==> src/rtl/bictr_pkg.sv <==
// bictr_pkg
// Shared constants for the bictr sweep controller: controller state encoding
// and sweep mode selectors.
package bictr_pkg;

  localparam logic [2:0] ST_IDLE = 3'd0;  // waiting for start
  localparam logic [2:0] ST_LOAD = 3'd1;  // presetting counter to lo
  localparam logic [2:0] ST_UP   = 3'd2;  // counting up toward hi
  localparam logic [2:0] ST_DOWN = 3'd3;  // counting down toward lo
  localparam logic [2:0] ST_DONE = 3'd4;  // one-cycle completion pulse

  localparam logic MODE_SINGLE   = 1'b0;
  localparam logic MODE_PINGPONG = 1'b1;

endpackage

==> src/rtl/bictr_sweep_ctrl.sv <==
// bictr_sweep_ctrl
// Drives the load/cen/up_dn/data/count_to interface of a dynamic count-to
// up/down counter. A start presets the counter to lo, then sweeps up to hi;
// in ping-pong mode the direction reverses for a programmed number of
// half-sweeps before a single-cycle done pulse.
//
// state | meaning
// IDLE  | waiting for start; bounds and count_to held
// LOAD  | counter preset to latched lo (load low for one cycle)
// UP    | counting toward hi; cen drops on terminal count
// DOWN  | counting toward lo; cen drops on terminal count
// DONE  | done pulse, counter idle, back to IDLE
//
// Ports:
//   i_clk, i_rst_n        clock, asynchronous active-low reset
//   i_start, i_abort      start request (IDLE only), synchronous abort
//   i_mode                0 single up-sweep, 1 ping-pong
//   i_lo, i_hi            unsigned sweep bounds
//   i_nsweep              half-sweeps in ping-pong mode (0 acts as 1)
//   i_tercnt              counter terminal-count flag (count == count_to)
//   o_load                counter preset, active-low
//   o_cen, o_up_dn        counter enable and direction
//   o_data, o_count_to    preset value and current target
//   o_busy, o_done, o_err status; done/err are single-cycle pulses
//   o_sweeps              completed half-sweeps
module bictr_sweep_ctrl
  import bictr_pkg::*;
#(
  parameter int WIDTH = 4,
  parameter int NSW_W = 8
) (
  input  logic             i_clk,
  input  logic             i_rst_n,
  input  logic             i_start,
  input  logic             i_abort,
  input  logic             i_mode,
  input  logic [WIDTH-1:0] i_lo,
  input  logic [WIDTH-1:0] i_hi,
  input  logic [NSW_W-1:0] i_nsweep,
  input  logic             i_tercnt,
  output logic             o_load,
  output logic             o_cen,
  output logic             o_up_dn,
  output logic [WIDTH-1:0] o_data,
  output logic [WIDTH-1:0] o_count_to,
  output logic             o_busy,
  output logic             o_done,
  output logic             o_err,
  output logic [NSW_W-1:0] o_sweeps
);

  logic [2:0]       r_state;
  logic [2:0]       w_next;
  logic [WIDTH-1:0] r_lo;
  logic [WIDTH-1:0] r_hi;
  logic             r_mode;
  logic [NSW_W-1:0] r_nsw;
  logic [NSW_W-1:0] r_sweeps;
  logic             r_err;

  logic             w_idle;
  logic             w_bounds_ok;
  logic [NSW_W-1:0] w_sw_inc;
  logic [NSW_W-1:0] w_nsw_eff;
  logic             w_last;
  logic             w_sweeping;

  assign w_idle      = (r_state == ST_IDLE);
  assign w_bounds_ok = (i_lo < i_hi);
  assign w_sweeping  = (r_state == ST_UP) || (r_state == ST_DOWN);
  assign w_sw_inc    = r_sweeps + {{(NSW_W-1){1'b0}}, 1'b1};
  assign w_nsw_eff   = (r_nsw == '0) ? {{(NSW_W-1){1'b0}}, 1'b1} : r_nsw;
  // Terminate after this half-sweep if single mode or the count is reached.
  assign w_last      = (r_mode == MODE_SINGLE) || (w_sw_inc >= w_nsw_eff);

  // State register
  always_ff @(posedge i_clk or negedge i_rst_n) begin
    if (!i_rst_n) r_state <= ST_IDLE;
    else          r_state <= w_next;
  end

  // Next-state logic
  always_comb begin
    w_next = r_state;
    case (r_state)
      ST_IDLE: if (i_start && w_bounds_ok) w_next = ST_LOAD;
      ST_LOAD: w_next = ST_UP;
      ST_UP:   if (i_tercnt) w_next = w_last ? ST_DONE : ST_DOWN;
      ST_DOWN: if (i_tercnt) w_next = w_last ? ST_DONE : ST_UP;
      ST_DONE: w_next = ST_IDLE;
      default: w_next = ST_IDLE;
    endcase
    if (!w_idle && i_abort) w_next = ST_IDLE;
  end

  // Latched bounds, sweep counter and reject flag
  always_ff @(posedge i_clk or negedge i_rst_n) begin
    if (!i_rst_n) begin
      r_lo     <= '0;
      r_hi     <= '0;
      r_mode   <= MODE_SINGLE;
      r_nsw    <= '0;
      r_sweeps <= '0;
      r_err    <= 1'b0;
    end else begin
      r_err <= w_idle && i_start && !w_bounds_ok;
      if (w_idle && i_start) begin
        // Bounds are latched even on a rejected start so data reflects them.
        r_lo     <= i_lo;
        r_hi     <= i_hi;
        r_mode   <= i_mode;
        r_nsw    <= i_nsweep;
        r_sweeps <= '0;
      end else if (w_sweeping && i_tercnt && !i_abort) begin
        r_sweeps <= w_sw_inc;
      end
    end
  end

  // Output decode
  always_comb begin
    o_load  = 1'b1;
    o_cen   = 1'b0;
    o_up_dn = 1'b1;
    o_done  = 1'b0;
    case (r_state)
      ST_LOAD: o_load = 1'b0;
      // cen gated by tercnt so the counter never steps past a bound.
      ST_UP:   o_cen = !i_tercnt;
      ST_DOWN: begin
        o_up_dn = 1'b0;
        o_cen   = !i_tercnt;
      end
      ST_DONE: o_done = !i_abort;
      default: ;
    endcase
  end

  assign o_data     = r_lo;
  assign o_count_to = (r_state == ST_DOWN) ? r_lo : r_hi;
  assign o_busy     = !w_idle;
  assign o_err      = r_err;
  assign o_sweeps   = r_sweeps;

endmodule
==> config.mk <==
export PLATFORM = ihp-sg13g2
export DESIGN_NAME = bictr_sweep_ctrl
export DESIGN_NICKNAME = d
export VERILOG_FILES = /design/src/rtl/bictr_pkg.sv /design/src/rtl/bictr_sweep_ctrl.sv
export SDC_FILE = /design/constraint.sdc
export NUM_CORES = 1
export LEC_CHECK = 0
export BUFFER_PORTS_ARGS = -buffer_cell sg13g2_buf_2
export CORE_MARGIN = 24
export CORE_UTILIZATION = 59
export CTS_CLUSTER_SIZE = 4
export DETAILED_ROUTE_END_ITERATION = 16
export HOLD_SLACK_MARGIN = 0.1
export PLACE_DENSITY = 0.95
export REMOVE_ABC_BUFFERS = 1
export SLEW_MARGIN = 0
export SYNTH_ARGS = -nofsm -noshare
export SYNTH_HDL_FRONTEND = slang
export SYNTH_SLANG_ARGS = --single-unit
==> constraint.sdc <==
create_clock -name i_clk -period 3.5 [get_ports i_clk]
set_input_delay 0.175 -clock i_clk [delete_from_list [all_inputs] [get_ports i_clk]]
set_output_delay 0.175 -clock i_clk [all_outputs]
set_load 0.02 [all_outputs]
==> ihp-sg13g2_excerpts/config.mk <==
# From ihp-sg13g2/config.mk (excerpt)
# The design's config.mk overrides what is set with ?=.
export DONT_USE_CELLS += \
sg13g2_lgcp_1 \
sg13g2_sighold \
sg13g2_slgcp_1 \
sg13g2_dfrbp_2
export IO_PLACER_V ?= Metal2
export IO_PLACER_H ?= Metal3
export CORE_MARGIN ?= 17.5
export PLACE_DENSITY ?= 0.65
export MIN_ROUTING_LAYER    ?= Metal2
export MAX_ROUTING_LAYER    ?= Metal5
==> ihp-sg13g2_excerpts/tech.lef <==
# From ihp-sg13g2/lef/sg13g2_tech.lef (excerpt)
LAYER Metal2
  TYPE ROUTING ;
  DIRECTION VERTICAL ;
  PITCH 0.48 ;
  WIDTH 0.20 ;
END Metal2
LAYER Metal3
  TYPE ROUTING ;
  DIRECTION HORIZONTAL ;
  PITCH 0.42 ;
  WIDTH 0.20 ;
END Metal3
LAYER Metal4
  TYPE ROUTING ;
  DIRECTION VERTICAL ;
  PITCH 0.48 ;
  WIDTH 0.20 ;
END Metal4
LAYER Metal5
  TYPE ROUTING ;
  DIRECTION HORIZONTAL ;
  PITCH 0.42 ;
  WIDTH 0.20 ;
END Metal5
# From ihp-sg13g2/lef/sg13g2_stdcell.lef (excerpt)
SITE CoreSite
  CLASS CORE ;
  SIZE 0.48 BY 3.78 ;
END CoreSite
==> ihp-sg13g2_excerpts/setRC.tcl <==
# From ihp-sg13g2/setRC.tcl (excerpt)
# kohm/um and pF/um, for estimates until the routed wires are extracted.
set_layer_rc -layer Metal2 -resistance 2.53519E-03 -capacitance 1.69121E-04
set_layer_rc -layer Metal3 -resistance 1.54329E-03 -capacitance 1.82832E-04
set_layer_rc -layer Metal4 -resistance 6.31424E-04 -capacitance 1.66454E-04
set_layer_rc -layer Metal5 -resistance 6.84051E-04 -capacitance 8.57431E-05
set_wire_rc -signal -resistance 2.07259E-03 -capacitance 1.73072E-04
set_wire_rc -clock -resistance 2.48603E-03 -capacitance 1.44812E-04
==> ihp-sg13g2_excerpts/cells.lib <==
/* Parts of the Liberty data used for synthesis and timing (excerpt, values as in the source).
   Cells: for some kinds of gate, the type with the most total area after synthesis of the first
   run. It also covers part of the worst setup path after layout of the first run. Delay tables are
   given for some arcs of that path. Where several tables fit an arc's edges, the slowest sets its
   delay; tables that set no delay on this path are left out. Everything else is left out. */
/* ihp-sg13g2/lib/sg13g2_stdcell_typ_1p20V_25C.lib */
library (sg13g2_stdcell_typ_1p20V_25C) {
  delay_model : table_lookup;
  capacitive_load_unit (1,pf);
  leakage_power_unit : "1pW";
  time_unit : "1ns";
  voltage_unit : "1V";
  nom_temperature : 25;
  nom_voltage : 1.2;
  operating_conditions (sg13g2_stdcell_typ_1p20V_25C) {
    process : 1;
    temperature : 25;
    voltage : 1.2;
  }
  lu_table_template (TIMING_DELAY_7x7ds1) {
    variable_1 : input_net_transition;
    variable_2 : total_output_net_capacitance;
  }
  cell (sg13g2_a21o_1) {
    area : 12.7008;
    pin (X) {
      direction : "output";
      function : "((A1*A2)+B1)";
      timing () {
        related_pin : "A2";
        timing_sense : positive_unate;
        timing_type : combinational;
        when : "!B1";
        cell_rise (TIMING_DELAY_7x7ds1) {
          index_1 ("0.0186, 0.0966, 0.174, 0.3294, 0.6408, 1.263, 2.5074");
          index_2 ("0.001, 0.0234, 0.039, 0.0648, 0.108, 0.18, 0.3");
          values ( \
            "0.0846909, 0.155278, 0.199183, 0.271057, 0.390935, 0.59023, 0.922085", \
            "0.117911, 0.188922, 0.232824, 0.304773, 0.424575, 0.62442, 0.95584", \
            "0.142171, 0.214277, 0.258252, 0.330322, 0.450171, 0.649512, 0.981379", \
            "0.17877, 0.252846, 0.296815, 0.3688, 0.488619, 0.687889, 1.01985", \
            "0.232075, 0.311295, 0.355585, 0.427341, 0.546953, 0.74658, 1.07855", \
            "0.304253, 0.394796, 0.439326, 0.510855, 0.629981, 0.829792, 1.16153", \
            "0.400099, 0.509819, 0.556676, 0.629451, 0.749362, 0.949057, 1.28164" \
          );
        }
      }
    }
    pin (A1) {
      direction : "input";
      capacitance : 0.00271758;
      rise_capacitance : 0.00270998;
      fall_capacitance : 0.00272519;
    }
    pin (A2) {
      direction : "input";
      capacitance : 0.00280734;
      rise_capacitance : 0.00285139;
      fall_capacitance : 0.00276328;
    }
    pin (B1) {
      direction : "input";
      capacitance : 0.00263163;
      rise_capacitance : 0.00269596;
      fall_capacitance : 0.00256731;
    }
  }
  cell (sg13g2_dfrbpq_1) {
    area : 48.9888;
    cell_leakage_power : 510.516;
    pin (Q) {
      direction : "output";
      function : "IQ";
      timing () {
        related_pin : "CLK";
        timing_sense : non_unate;
        timing_type : rising_edge;
        cell_rise (TIMING_DELAY_7x7ds1) {
          index_1 ("0.0186, 0.0966, 0.174, 0.3294, 0.6408, 1.263, 2.5074");
          index_2 ("0.001, 0.0234, 0.039, 0.0648, 0.108, 0.18, 0.3");
          values ( \
            "0.156312, 0.221556, 0.264872, 0.336742, 0.456284, 0.655461, 0.98727", \
            "0.193883, 0.259702, 0.303134, 0.374646, 0.494267, 0.693571, 1.02603", \
            "0.219552, 0.28525, 0.328671, 0.400172, 0.519756, 0.718981, 1.05283", \
            "0.258003, 0.323679, 0.367198, 0.438686, 0.558207, 0.75734, 1.0894", \
            "0.313349, 0.378983, 0.422406, 0.494019, 0.613563, 0.812697, 1.14462", \
            "0.389671, 0.455303, 0.498808, 0.570266, 0.689911, 0.889149, 1.22102", \
            "0.492522, 0.55849, 0.601935, 0.673454, 0.793027, 0.992345, 1.32417" \
          );
        }
      }
    }
    pin (CLK) {
      direction : "input";
      capacitance : 0.00276968;
      rise_capacitance : 0.00296935;
      fall_capacitance : 0.00253673;
    }
    pin (D) {
      direction : "input";
      capacitance : 0.00141962;
      rise_capacitance : 0.00140953;
      fall_capacitance : 0.00142972;
    }
    pin (RESET_B) {
      direction : "input";
      capacitance : 0.00508666;
      rise_capacitance : 0.00509659;
      fall_capacitance : 0.00507838;
    }
    ff (IQ,IQN) {
      clear : "RESET_B'";
      clocked_on : "CLK";
      next_state : "D";
    }
  }
  cell (sg13g2_mux2_1) {
    area : 18.144;
    cell_leakage_power : 246.339;
    pin (X) {
      direction : "output";
      function : "(!S*A0)+(S*A1)";
    }
    pin (A0) {
      direction : "input";
      capacitance : 0.00278055;
      rise_capacitance : 0.00282301;
      fall_capacitance : 0.00273808;
    }
    pin (A1) {
      direction : "input";
      capacitance : 0.00288461;
      rise_capacitance : 0.0029269;
      fall_capacitance : 0.00284232;
    }
    pin (S) {
      direction : "input";
      capacitance : 0.00505031;
      rise_capacitance : 0.00509659;
      fall_capacitance : 0.00500403;
    }
  }
  cell (sg13g2_nand2_1) {
    area : 7.2576;
    cell_leakage_power : 81.2456;
    pin (Y) {
      direction : "output";
      function : "!(A*B)";
    }
    pin (A) {
      direction : "input";
      capacitance : 0.00288593;
      rise_capacitance : 0.00292764;
      fall_capacitance : 0.00284422;
    }
    pin (B) {
      direction : "input";
      capacitance : 0.00297812;
      rise_capacitance : 0.00309603;
      fall_capacitance : 0.0028602;
    }
  }
  cell (sg13g2_nand3_1) {
    area : 9.072;
    pin (Y) {
      direction : "output";
      function : "!(A*B*C)";
      timing () {
        related_pin : "B";
        timing_sense : negative_unate;
        timing_type : combinational;
        cell_fall (TIMING_DELAY_7x7ds1) {
          index_1 ("0.0186, 0.0966, 0.174, 0.3294, 0.6408, 1.263, 2.5074");
          index_2 ("0.001, 0.0234, 0.039, 0.0648, 0.108, 0.18, 0.3");
          values ( \
            "0.0533148, 0.188643, 0.281644, 0.435409, 0.692412, 1.12095, 1.83511", \
            "0.0793009, 0.223065, 0.316535, 0.470481, 0.727995, 1.15692, 1.87092", \
            "0.0964369, 0.254611, 0.349713, 0.504202, 0.761771, 1.19054, 1.9057", \
            "0.119542, 0.308527, 0.411013, 0.569884, 0.82877, 1.25777, 1.97299", \
            "0.151558, 0.395689, 0.514605, 0.689952, 0.960926, 1.39386, 2.10871", \
            "0.19783, 0.52577, 0.675432, 0.886294, 1.19177, 1.65365, 2.38264", \
            "0.268195, 0.709684, 0.911292, 1.18024, 1.55747, 2.09096, 2.88425" \
          );
        }
      }
    }
    pin (A) {
      direction : "input";
      capacitance : 0.00287977;
      rise_capacitance : 0.00291574;
      fall_capacitance : 0.0028438;
    }
    pin (B) {
      direction : "input";
      capacitance : 0.00300949;
      rise_capacitance : 0.00311491;
      fall_capacitance : 0.00290407;
    }
    pin (C) {
      direction : "input";
      capacitance : 0.00297917;
      rise_capacitance : 0.00310025;
      fall_capacitance : 0.00285809;
    }
  }
  cell (sg13g2_o21ai_1) {
    area : 9.072;
    cell_leakage_power : 126.64;
    pin (Y) {
      direction : "output";
      function : "!((A1+A2)*B1)";
    }
    pin (A1) {
      direction : "input";
      capacitance : 0.00337155;
      rise_capacitance : 0.00346418;
      fall_capacitance : 0.00327892;
    }
    pin (A2) {
      direction : "input";
      capacitance : 0.0033406;
      rise_capacitance : 0.00352754;
      fall_capacitance : 0.00315366;
    }
    pin (B1) {
      direction : "input";
      capacitance : 0.00320963;
      rise_capacitance : 0.00329962;
      fall_capacitance : 0.00311964;
    }
  }
}
After elaboration in Yosys (flattened, before gate mapping)
Index checks and enable logic that the tools add are counted.
Storage, ports and cells
  bits in registers: 29
  input port bits: 22
  logic and storage cells: 50
Operators by class
  add/subtract/negate cells: 1
  $lt $le $gt $ge: 2
  eq/ne operators: 7
  mux-type cells: 15
  bitwise gates (word level): 1
  reductions and logical operators: 17
Operators with widths (count)
  two-way mux 8 bit: 3
  two-way mux 3 bit: 6
  case mux 3 bit (4 select lines): 1
  adder 8 x 1 -> 8 bit (second input constant): 1
  greater-or-equal comparator 8 bit: 1
  logical NOT 8 bit: 1
  == test 3 x 2 -> 1 bit (second input constant): 2
  logical AND 1 bit: 6
  logical NOT 1 bit: 4
  less-than comparator 4 bit: 1
  two-way mux 1 bit: 4
  two-way mux 4 bit: 1
  == test 3 x 1 -> 1 bit (second input constant): 1
  == test 3 bit (second input constant): 1
  logical NOT 3 bit: 1
  inequality test 3 x 1 -> 1 bit (second input constant): 1
  inequality test 3 x 2 -> 1 bit (second input constant): 1
  inequality test 3 bit (second input constant): 1
  AND reduction 3 bit: 1
  logical OR 1 bit: 2
  nonzero test 2 bit: 1
  OR reduction 2 bit: 1
  NOT 1 bit: 1

Logic depth before layout (Yosys ltp)
Gate-level depths: netlist of the first run.
  depth after elaboration: 8
  mapped depth: 8
  gate-level depth less buffers: 6

Least setup slack after synthesis of the first run
OpenSTA, ideal clock, no wires.
  kind: flip-flop to flip-flop
  start: reg r_sweeps[2], in the netlist o_sweeps[2]
  end: reg r_state[0]
  library setup time: 0.117 ns
  data arrival time: 1.266 ns
  path slack: 2.117 ns
  cell stages (with the launch flop): 9
  cells stage by stage: dfrbpq_1 > buf_16 > and4_2 > buf_8 > nand3_1 > and2_1 > a221oi_1 > and3_1 > a21o_1
On the way
  word-level cells in the longest chain between the ends: 7
Ends and longest elaborated chain
  start, declared: RTL line bictr_sweep_ctrl.sv:58  | logic [NSW_W-1:0] r_sweeps;
  start signal, assigned: RTL line bictr_sweep_ctrl.sv:115  | r_sweeps <= w_sw_inc;
  adder 8 x 1 -> 8 bit: RTL line bictr_sweep_ctrl.sv:71  | assign w_sw_inc = r_sweeps + {{(NSW_W-1){1'b0}}, 1'b1};
  greater-or-equal comparator 8 bit: RTL line bictr_sweep_ctrl.sv:74  | assign w_last = (r_mode == MODE_SINGLE) || (w_sw_inc >= w_nsw_eff);
  logical OR 1 bit: RTL line bictr_sweep_ctrl.sv:74
  two-way mux 3 bit (2 in a row): RTL line bictr_sweep_ctrl.sv:88  | ST_UP: if (i_tercnt) w_next = w_last ? ST_DONE : ST_DOWN;
  case mux 3 bit (4 select lines): RTL line bictr_sweep_ctrl.sv:85  | case (r_state)
  two-way mux 3 bit: RTL line bictr_sweep_ctrl.sv:93  | if (!w_idle && i_abort) w_next = ST_IDLE;
  end signal, assigned: RTL line bictr_sweep_ctrl.sv:79  | else r_state <= w_next;
  end, declared: RTL line bictr_sweep_ctrl.sv:52  | logic [2:0] r_state;
No other way between the ends. The select of a mux whose other input is x is not followed.
A chain may end at the register's enable or synchronous reset.

Worst setup path in the final report of the first run
  start: reg r_sweeps[1], in the netlist o_sweeps[1]
  end: reg r_state[0]
The elaborated chain is that of the path after synthesis.

The excerpt's cells in the synthesized netlist of the first run
Cells by type
  dfrbpq_1: count 29, area of all instances 1420.7 µm²
  mux2_1: count 23, area of all instances 417.3 µm²
  o21ai_1: count 28, area of all instances 254.0 µm²
  nand2_1: count 19, area of all instances 137.9 µm²
  nand3_1: count 5, area of all instances 45.4 µm²
  a21o_1: count 3, area of all instances 38.1 µm²
  types not in the excerpt (24): count 82, area of all instances 830.9 µm²
  total: count 189, area of all instances 3144.2 µm²

Cell delays on the worst setup path of the routed design of the first run
Extracted parasitics: loads include the wires, and delays are computed at the effective capacitance, not at the whole load.
Launch
  kind: flip-flop to flip-flop
  launch clock arrival: 0.2131 ns
Arcs
  dfrbpq_1: timing arc CLK -> Q, transitions rise -> rise, input wire delay 0.0000 ns, slew at the input 0.0356 ns, output load 0.0339 pF, cell delay 0.2588 ns, arrival at the output 0.4719 ns
  and4_2: timing arc B -> X, transitions rise -> rise, input wire delay 0.0006 ns, slew at the input 0.1429 ns, output load 0.0263 pF, cell delay 0.2576 ns, arrival at the output 0.7301 ns
  nand3_1: timing arc B -> Y, transitions rise -> fall, input wire delay 0.0003 ns, slew at the input 0.0870 ns, output load 0.0080 pF, cell delay 0.1206 ns, arrival at the output 0.8510 ns
  and2_1: timing arc B -> X, transitions fall -> fall, input wire delay 0.0001 ns, slew at the input 0.0977 ns, output load 0.0037 pF, cell delay 0.1047 ns, arrival at the output 0.9557 ns
  a221oi_1: timing arc B1 -> Y, transitions fall -> rise, input wire delay 0.0000 ns, slew at the input 0.0248 ns, output load 0.0159 pF, cell delay 0.2314 ns, arrival at the output 1.1871 ns
  and3_1: timing arc C -> X, transitions rise -> rise, input wire delay 0.0002 ns, slew at the input 0.2562 ns, output load 0.0041 pF, cell delay 0.1803 ns, arrival at the output 1.3676 ns
  a21o_1: timing arc A2 -> X, transitions rise -> rise, input wire delay 0.0000 ns, slew at the input 0.0420 ns, output load 0.0026 pF, cell delay 0.0996 ns, arrival at the output 1.4672 ns
At the end point
  data arrival time: 1.4672 ns
  data required time: 3.5992 ns
  path slack: 2.1320 ns

==> impl_metrics.env, run 1 <==
export IMPL_result_of_the_run="finished clean"
export IMPL_setup_worst_path_start_class="register"
export IMPL_dpl_worst_slack_ns=2.17
export IMPL_final_period_utilization_pct=39.1
export IMPL_drc=0
export IMPL_wl_metal2_um=3380
export IMPL_cp_endpoint="r_state[0]"
export IMPL_io_buffers=43
export IMPL_grt_util_metal4_pct=0.620
export IMPL_max_cap_viol_count=0
export IMPL_shortest_period_the_worst_path_allows_ns=1.37
export IMPL_worstPathArrival_ns=1.47
export IMPL_postCtsHoldBufs=0
export IMPL_synth_main_ff_cell="sg13g2_dfrbpq_1"
export IMPL_io_pin_count=44
export IMPL_cts_max_level=3
export IMPL_post_drt_wl_per_cell_um=25.7
export IMPL_layout_drive_gt1_share_pct=22.5
export IMPL_synthesis_instances=189
export IMPL_clk_root_buffer_cell="sg13g2_buf_4"
export IMPL_numCtsBuffers=9
export IMPL_postRouteWirelength_um=6390
export IMPL_yosys_area_top_type="sg13g2_dfrbpq_1"
export IMPL_ys_seq_elements=29
export IMPL_fanout_violations=0
export IMPL_global_route_wire_length_before_repair_um=9930
export IMPL_worst_pin_slew_ns=0.347
export IMPL_tapCellCount=0
export IMPL_postRouteAntennaNets=0
export IMPL_globalRouteTotalUtil_pct=6.33
export IMPL_timing_critical_path_to_type="register"
export IMPL_grt_overflow_total=0
export IMPL_cts_max_path_buffers=2
export IMPL_worstSetupPathType="register to register"
export IMPL_groute_layer_metal2_usage_pct=16.6
export IMPL_dp_final_hpwl_um=4990
export IMPL_cts_setup_buffers=0
export IMPL_synth_yosys_seq_area_share_pct=45.2
export IMPL_mappedNetlistArea_mm2=0.00314
export IMPL_synth_area_top_cells="sg13g2_dfrbpq_1 45%, sg13g2_mux2_1 13%, sg13g2_o21ai_1 8.1%, sg13g2_nand2_1 4.4%, sg13g2_a21oi_1 2.3%"
export IMPL_setup_violations=0
export IMPL_yosys_warnings=1
export IMPL_synth_top_cells_by_count="29 x sg13g2_dfrbpq_1, 28 x sg13g2_o21ai_1, 23 x sg13g2_mux2_1, 19 x sg13g2_nand2_1, 13 x sg13g2_inv_1"
export IMPL_die_height_um=121
export IMPL_power_density_mw_per_mm2=242
export IMPL_pleak_uw=0.105
export IMPL_clock_sinks=29
export IMPL_fmax_ghz=0.731
export IMPL_place_gp_congestion=0.513
export IMPL_metal3_length_um=2680
export IMPL_busiest_layer="Metal2"
export IMPL_clock_skew_ns=0.00360
export IMPL_clock_slew_at_reported_path_ffs_ns=0.04
export IMPL_syn_mean_instance_area_um2=16.6
export IMPL_floorplan_initialDensity_pct=63.3
export IMPL_die_area_mm2=0.0146
export IMPL_hold_viol_final=0
export IMPL_first_pass_iters=4
export IMPL_grt_start_max_net_pins=9
export IMPL_worst_ep_required_time_ns=3.60
export IMPL_reg2reg_to="r_state[0]"
export IMPL_final_setup_worst_slack_ns=2.13
export IMPL_drt_iter0_drc=141
export IMPL_netlist_area_leader_share_pct=45.2
export IMPL_holdCritPathClass="input pin to register"
export IMPL_detail_route_vias_per_cell=6.45
export IMPL_worst_r2r_startpoint="o_sweeps[1]"
export IMPL_antennaDiodeCount=0
export IMPL_die_width_um=121
export IMPL_rows=18
export IMPL_cts_resized=0
export IMPL_core_area_mm2=0.00496
export IMPL_timing_critical_path_fanout_max=8
export IMPL_syn2layout_area_growth_pct=16.0
export IMPL_nets=270
export IMPL_post_synth_num_cell_types=30
export IMPL_route_metal4_wl_um=334
export IMPL_number_of_placed_instances_taps_included=237
export IMPL_count_of_cells_along_the_worst_register_to_register_path=6
export IMPL_r2r_setup_slack_ns=2.13
export IMPL_non_filler_cells_final=249
export IMPL_synth_most_common_cell="sg13g2_dfrbpq_1"
export IMPL_peak_supply_drop_mv=1.27
export IMPL_rsz_0062_raised_after_global_routing="false"
export IMPL_routed_via_count=1607
export IMPL_globalRoutemetal3Util_pct=9.12
export IMPL_critPathLaunch="o_sweeps[1]"
export IMPL_timing_slew_headroom_pct=86.2
export IMPL_final_setup_tns_ns=0
export IMPL_first_global_vias=1579
export IMPL_final_max_slew_violation_count=0
export IMPL_tritoncts="done"
export IMPL_latest_clock_arrival_within_the_worst_skew_pair_ns=0.21
export IMPL_grt_antenna_before_repair=0
export IMPL_report_power_total_uw=882
[worst max-delay path: stages (launching register included)]
cell and delay, ns:
sg13g2_dfrbpq_1 0.26, sg13g2_and4_2 0.26, sg13g2_nand3_1 0.12, sg13g2_and2_1 0.10, sg13g2_a221oi_1 0.23, sg13g2_and3_1 0.18
sg13g2_a21o_1 0.10
[state kept, by name, summed over array words and instances (netlist names)]
name and cells:
o_sweeps 8, r_mode 1, o_err 1, r_nsw 8, r_state 3, o_data 4, r_hi 4
[kinds of logic (layout without fill, tap and decap cells)]
group | Yosys count | after routing | synth area share (%)
AOI/OAI and AO/OA | 46 | 46 | 14.5
xor gates and xnor gates | 2 | 2 | 0.923
buffers and inverters | 20 | 80 | 6.12
DFF | 29 | 29 | 45.2
muxes | 23 | 23 | 13.3
and+or+nand+nor | 69 | 69 | 20.0
[how the worst min path moves through the flow]
stage / start / endpoint / slack [ns] / cells past startpoint
detailed placement: r_hi[3] / r_hi[3] / 0.28 / 2
global route: i_nsweep[6] / r_nsw[6] / 0.13 / 2
global placement: r_hi[3] / r_hi[3] / 0.28 / 2
finish: i_nsweep[3] / r_nsw[3] / 0.15 / 2
floorplan: r_hi[3] / r_hi[3] / 0.26 / 2
CTS: i_nsweep[3] / r_nsw[3] / 0.14 / 2
[layer usage]
metal	share of wire, %	vias to the layer above
Metal5	0	-
Metal4	5.2	0
Metal3	42	61
Metal2	53	736
Metal1	-	810
[per-stage QoR]
step | cell area, um^2 | utilization (%) | hold WS, ns
finish | 3650 | 73.5 | 0.150
global route | 3650 | 73.5 | 0.132
CTS | 3650 | 73.5 | 0.140
detailed placement | 3500 | 70.5 | 0.281
global placement | 3500 | 70.5 | 0.275
floorplan | 3020 | - | 0.263
[area by class of cell]
cell class | count | area [um^2]
clock buffers | 9 | 131
clock inverters | 3 | 16.3
fillers | 215 | 1320
inverters | 13 | 70.8
multi-input cells | 140 | 1530
flip-flops and latches | 29 | 1420
repair buffers | 55 | 477
[power by group]
| group | switching, uW | internal (uW) |
|---|---|---|
| clock network | 77.3 | 96.2 |
| logic | 84.7 | 81.3 |
| registers | 31.7 | 510 |
[cells in the final DEF (no fill, tap or decap), types with 4 or more instances in the layout]
cell              n
sg13g2_nand2_1   19
sg13g2_nand3_1    5
sg13g2_mux2_1    23
sg13g2_nor3_1     5
sg13g2_buf_1     12
sg13g2_buf_2     43
sg13g2_o21ai_1   28
sg13g2_dfrbpq_1  29
sg13g2_inv_1     16
sg13g2_nor2b_1    7
sg13g2_buf_4      9
sg13g2_nor2_1     9
sg13g2_a21oi_1    8
sg13g2_a221oi_1   4
Note: power is estimated with default switching activity, not from simulation.
==> run 2: changes to the inputs <==
--- a/config.mk
+++ b/config.mk
@@ -7,11 +7,11 @@
 export LEC_CHECK = 0
 export BUFFER_PORTS_ARGS = -buffer_cell sg13g2_buf_2
 export CORE_MARGIN = 24
-export CORE_UTILIZATION = 59
+export CORE_UTILIZATION = 49
 export CTS_CLUSTER_SIZE = 4
 export DETAILED_ROUTE_END_ITERATION = 16
 export HOLD_SLACK_MARGIN = 0.1
-export PLACE_DENSITY = 0.95
+export PLACE_DENSITY = 0.85
 export REMOVE_ABC_BUFFERS = 1
 export SLEW_MARGIN = 0
 export SYNTH_ARGS = -nofsm -noshare
==> constraint.sdc (replaced) <==
create_clock -name i_clk -period 1.25 [get_ports i_clk]
set_input_delay 0.0625 -clock i_clk [delete_from_list [all_inputs] [get_ports i_clk]]
set_output_delay 0.0625 -clock i_clk [all_outputs]
set_load 0.02 [all_outputs]
==> impl_metrics.env, run 2 (synthesis gave the netlist of run 1 again) <==
export IMPL_most_used_cells_in_the_layout_excluding_fill_and_tap_cells="46 x sg13g2_buf_2, 28 x sg13g2_o21ai_1, 27 x sg13g2_dfrbpq_1"
export IMPL_place_gp_congestion=0.502
export IMPL_worst_pin_slew_ns=0.228
export IMPL_grt_start_max_net_pins=9
export IMPL_wl_metal2_um=4140
export IMPL_postRouteWirelength_um=7120
export IMPL_final_period_utilization_pct=97.8
export IMPL_latest_clock_arrival_within_the_worst_skew_pair_ns=0.22
export IMPL_timing_slew_headroom_pct=90.9
export IMPL_result_of_the_run="finished clean"
export IMPL_seq_area_mm2=0.00142
export IMPL_worstPathArrival_ns=1.32
export IMPL_layout_drive_gt1_share_pct=22.2
export IMPL_grt_antenna_before_repair=0
export IMPL_postRouteAntennaNets=0
export IMPL_peak_supply_drop_mv=6.93
export IMPL_timing_critical_path_to_type="register"
export IMPL_final_setup_tns_ns=0
export IMPL_tritoncts="done"
export IMPL_post_route_cell_area_mm2=0.00410
export IMPL_global_route_wire_length_before_repair_um=10700
export IMPL_fmax_ghz=0.818
export IMPL_worst_hold_path_num_cells=3
export IMPL_place_area_mm2=0.00360
export IMPL_post_drt_wl_per_cell_um=25.1
export IMPL_cp_endpoint="r_state[0]"
export IMPL_n_fill_cell=290
export IMPL_dp_final_hpwl_um=5180
export IMPL_hold_viol_final=0
export IMPL_first_pass_iters=4
export IMPL_power_density_mw_per_mm2=618
export IMPL_rows=20
export IMPL_reg2reg_to="r_state[0]"
export IMPL_setup_violations=0
export IMPL_max_cap_viol_count=0
export IMPL_shortest_period_the_worst_path_allows_ns=1.22
export IMPL_nets=305
export IMPL_critPathLaunch="o_sweeps[3]"
export IMPL_numCtsBuffers=9
export IMPL_detail_route_vias_per_cell=6.07
export IMPL_metal3_length_um=2750
export IMPL_timing_critical_path_fanout_max=5
export IMPL_drc=0
export IMPL_worst_ep_required_time_ns=1.35
export IMPL_holdCritPathClass="input pin to register"
export IMPL_count_of_cells_along_the_worst_register_to_register_path=6
export IMPL_globalRouteTotalUtil_pct=5.95
export IMPL_worstSetupPathType="register to register"
export IMPL_clock_slew_at_reported_path_ffs_ns=0.04
export IMPL_clock_sinks=29
export IMPL_syn2layout_area_growth_pct=30.3
export IMPL_drt_iter0_drc=99
export IMPL_cts_max_level=3
export IMPL_rsz_0062_raised_after_global_routing="true"
export IMPL_antennaDiodeCount=0
export IMPL_worst_r2r_startpoint="o_sweeps[3]"
export IMPL_floorplan_initialDensity_pct=52.2
export IMPL_die_height_um=128
export IMPL_routed_via_count=1723
export IMPL_clock_skew_ns=0.00310
export IMPL_multiInputGateArea_mm2=0.00153
export IMPL_final_max_slew_violation_count=0
export IMPL_route_metal4_wl_um=205
export IMPL_r2r_setup_slack_ns=0.03
export IMPL_io_pin_count=44
export IMPL_cts_max_path_buffers=2
export IMPL_core_area_mm2=0.00602
export IMPL_first_global_vias=1653
export IMPL_die_area_mm2=0.0164
export IMPL_io_buffers=43
export IMPL_setup_worst_path_start_class="register"
export IMPL_pleak_uw=0.151
export IMPL_grt_overflow_total=0
export IMPL_tapCellCount=0
export IMPL_fanout_violations=0
export IMPL_clk_root_buffer_cell="sg13g2_buf_4"
export IMPL_die_width_um=128
export IMPL_mostFrequentLayoutCell="sg13g2_buf_2"
==> run 2: how the worst min path moves through the flow <==
stage | from | endpoint | slack (ns)
after detailed placement | i_nsweep[1] | r_nsw[1] | 0.26
after global placement | i_nsweep[6] | r_nsw[6] | 0.26
final | i_abort | r_state[1] | 0.11
after CTS | i_abort | r_state[1] | 0.11
after floorplan | i_rst_n | o_data[0] | 0.16
after global routing | i_abort | r_state[1] | 0.12
==> run 2: area by class of cell <==
cell class / instances / area share [%]
multi-input cells: 140 / 37.4
flip-flops and latches: 29 / 34.8
repair buffers: 90 / 22.5
clock buffers: 9 / 3.19
inverters: 13 / 1.73
clock inverters: 3 / 0.399
==> run 2: where the power goes <==
part | switching [uW] | internal (uW) | total, uW
logic | 251 | 270 | 520
registers | 87.1 | 1430 | 1520
clock network | 227 | 270 | 497
total | 564 | 1970 | 2530
==> run 2: worst max-delay path, stage by stage (launching register included) <==
cell and delay [ns]:
sg13g2_dfrbpq_1 0.19, sg13g2_and4_2 0.23, sg13g2_nand3_1 0.11, sg13g2_and2_1 0.10, sg13g2_a221oi_1 0.21, sg13g2_and3_1 0.17, sg13g2_a21o_1 0.10
==> run 2: stage by stage <==
step | hold WS [ns] | instances | power [uW] | setup WS, ns | util (%)
finish | 0.113 | 284 | 2530 | 0.0270 | 68.0
CTS | 0.108 | 280 | 2530 | 0.00957 | 67.0
floorplan | 0.160 | 182 | 1810 | -0.118 | -
detailed placement | 0.256 | 250 | 2000 | 0.0343 | 59.7
global placement | 0.256 | 250 | 1980 | 0.0709 | 59.7
global route | 0.119 | 284 | 2650 | -0.0469 | 68.0
==> run 2: repair_timing <==
item | in CTS | in global routing
setup endpoints to repair | 0 | 3
hold buffers | 18 | 0
hold endpoints to repair | 20 | 0
setup buffers | 0 | 4
gates resized for setup | 0 | 6
==> run 2: routing by layer <==
layer | part of all wire (%) | track usage, % | up-vias
Metal1 | - | - | 881
Metal2 | 58 | 16.5 | 775
Metal5 | 0.32 | 0 | -
Metal3 | 39 | 8.29 | 61
Metal4 | 2.9 | 0 | 6
==> run 3: changes to the inputs <==
--- a/config.mk
+++ b/config.mk
@@ -6,6 +6,7 @@
 export NUM_CORES = 1
 export LEC_CHECK = 0
 export BUFFER_PORTS_ARGS = -buffer_cell sg13g2_buf_2
+export CORE_ASPECT_RATIO = 1.25
 export CORE_MARGIN = 24
 export CORE_UTILIZATION = 49
 export CTS_CLUSTER_SIZE = 4
==> impl_metrics.env, run 3 (synthesis gave the netlist of run 1 again) <==
export IMPL_io_pin_count=44
export IMPL_antennaDiodeCount=0
export IMPL_cts_max_path_buffers=2
export IMPL_shortest_period_the_worst_path_allows_ns=1.25
export IMPL_nets=303
export IMPL_most_used_cells_in_the_layout_excluding_fill_and_tap_cells="49 x sg13g2_buf_2, 29 x sg13g2_dfrbpq_1, 28 x sg13g2_o21ai_1"
export IMPL_clock_slew_at_reported_path_ffs_ns=0.04
export IMPL_worstPathArrival_ns=1.35
export IMPL_rows=23
export IMPL_numCtsBuffers=9
export IMPL_metal3_length_um=2530
export IMPL_power_density_mw_per_mm2=618
export IMPL_routed_via_count=1720
export IMPL_critical_path_buffer_and_inverter_count=0
export IMPL_hold_viol_final=0
export IMPL_drt_iter0_drc=209
export IMPL_first_global_vias=1639
export IMPL_timing_slew_headroom_pct=91.1
export IMPL_die_height_um=138
export IMPL_whs_ns=0.112
export IMPL_clk_root_buffer_cell="sg13g2_buf_4"
export IMPL_tapCellCount=0
export IMPL_grt_start_max_net_pins=9
export IMPL_critPathTopFamily="simple AND/OR/NAND/NOR gates"
export IMPL_final_period_utilization_pct=99.9
export IMPL_setup_worst_path_start_class="register"
export IMPL_postRouteAntennaNets=0
export IMPL_dpl_worst_slack_ns=0.00169
export IMPL_worstSetupPathType="register to register"
export IMPL_detail_route_vias_per_cell=6.10
export IMPL_layout_drive_gt1_share_pct=23.0
export IMPL_grt_antenna_before_repair=0
export IMPL_io_buffers=43
export IMPL_globalRouteTotalUtil_pct=6.09
export IMPL_drc=0
export IMPL_place_gp_congestion=0.488
export IMPL_report_power_total_uw=2520
export IMPL_postRouteWirelength_um=6870
export IMPL_fanout_violations=0
export IMPL_clock_sinks=29
export IMPL_syn2layout_area_growth_pct=29.9
export IMPL_die_width_um=120
export IMPL_core_area_mm2=0.00622
export IMPL_fmax_ghz=0.801
export IMPL_pleak_uw=0.158
export IMPL_final_setup_tns_ns=0
export IMPL_floorplan_initialDensity_pct=50.6
export IMPL_worst_ep_required_time_ns=1.35
export IMPL_result_of_the_run="finished clean"
export IMPL_setup_violations=0
export IMPL_number_of_placed_instances_taps_included=249
export IMPL_slowest_stage="sg13g2_and4_2"
export IMPL_global_route_wire_length_before_repair_um=10900
export IMPL_final_setup_worst_slack_ns=0.000928
export IMPL_grt_overflow_total=0
export IMPL_worst_pin_slew_ns=0.222
export IMPL_path_cells="and4_2 > nand3_1 > and2_1 > a221oi_1 > and3_1 > a21o_1"
export IMPL_route_metal4_wl_um=337
export IMPL_non_filler_cells_final=282
export IMPL_die_area_mm2=0.0165
export IMPL_slowest_delay_ns=0.22
export IMPL_post_drt_wl_per_cell_um=24.4
export IMPL_peak_supply_drop_mv=9.90
export IMPL_rsz_0062_raised_after_global_routing="true"
export IMPL_clock_skew_ns=0.00350
export IMPL_latest_clock_arrival_within_the_worst_skew_pair_ns=0.22
export IMPL_first_pass_iters=4
export IMPL_wl_metal2_um=4000
export IMPL_cts_max_level=3
export IMPL_timing_critical_path_fanout_max=5
export IMPL_timing_critical_path_to_type="register"
export IMPL_mostFrequentLayoutCell="sg13g2_buf_2"
export IMPL_dp_final_hpwl_um=5230
export IMPL_maxUsedRoutingLayer="Metal4"
export IMPL_max_cap_viol_count=0
export IMPL_holdCritPathClass="input pin to register"
export IMPL_tritoncts="done"
export IMPL_final_max_slew_violation_count=0
[run 3: cell types whose count changed in the layout (fill, tap and decap cells not counted)]
cell / before / now
sg13g2_buf_1: 24 / 20
sg13g2_dfrbpq_2: 2 / 0
sg13g2_buf_2: 46 / 49
sg13g2_dfrbpq_1: 27 / 29
sg13g2_a21oi_2: 0 / 1
sg13g2_buf_4: 10 / 9
sg13g2_nand2_1: 19 / 18
sg13g2_nand2_2: 0 / 1
sg13g2_a21oi_1: 8 / 7
[run 3: metrics by stage]
step	instance area (um^2)	util [%]
after floorplan	3020	-
after global placement	3590	57.8
after detailed placement	3590	57.8
after CTS	4050	65.1
after global routing	4090	65.7
final	4090	65.7
[run 3: worst min-delay path, stage by stage]
cell and delay [ns]:
sg13g2_buf_2 0.08, sg13g2_or2_1 0.08, sg13g2_a221oi_1 0.07
[run 3: repair_timing]
item | in CTS | in global routing
hold buffers | 18 | 0
setup buffers | 1 | 2
hold endpoints to repair | 20 | 0
resized for setup | 1 | 6
setup endpoints to repair | 1 | 7
pin swaps | 0 | 3
[run 3: worst paths after layout]
path,start,endpoint,slack [ns],cells after the start
max,o_sweeps[3],r_state[0],0.0009,6
min,i_abort,r_state[1],0.11,3
max reg2reg,o_sweeps[3],r_state[0],0.0009,6
min reg2reg,r_hi[3],r_hi[3],0.31,2
max in group asynchronous,i_rst_n,o_sweeps[6],0.51,3
min in group asynchronous,i_rst_n,o_data[3],0.45,2
[run 3: report_power, final]
| part | total (uW) | switching (uW) | internal, uW |
|---|---|---|---|
| Combinational | 518 | 247 | 270 |
| Sequential | 1520 | 91.2 | 1430 |
| Clock | 486 | 216 | 269 |
| Total | 2520 | 555 | 1970 |
[run 3: routing by layer]
metal,GRT usage (%),vias up
Metal3,7.96,60
Metal2,17.2,780
Metal4,0.223,0
Metal5,0,-
Metal1,-,880
[run 3: cell type report]
type	instances	area (um^2)
Multi-Input combinational cell	140	1540
Timing Repair Buffer	88	907
Fill cell	329	2130
Clock buffer	9	131
Sequential cell	29	1420
Clock inverter	3	16.3
Inverter	13	70.8
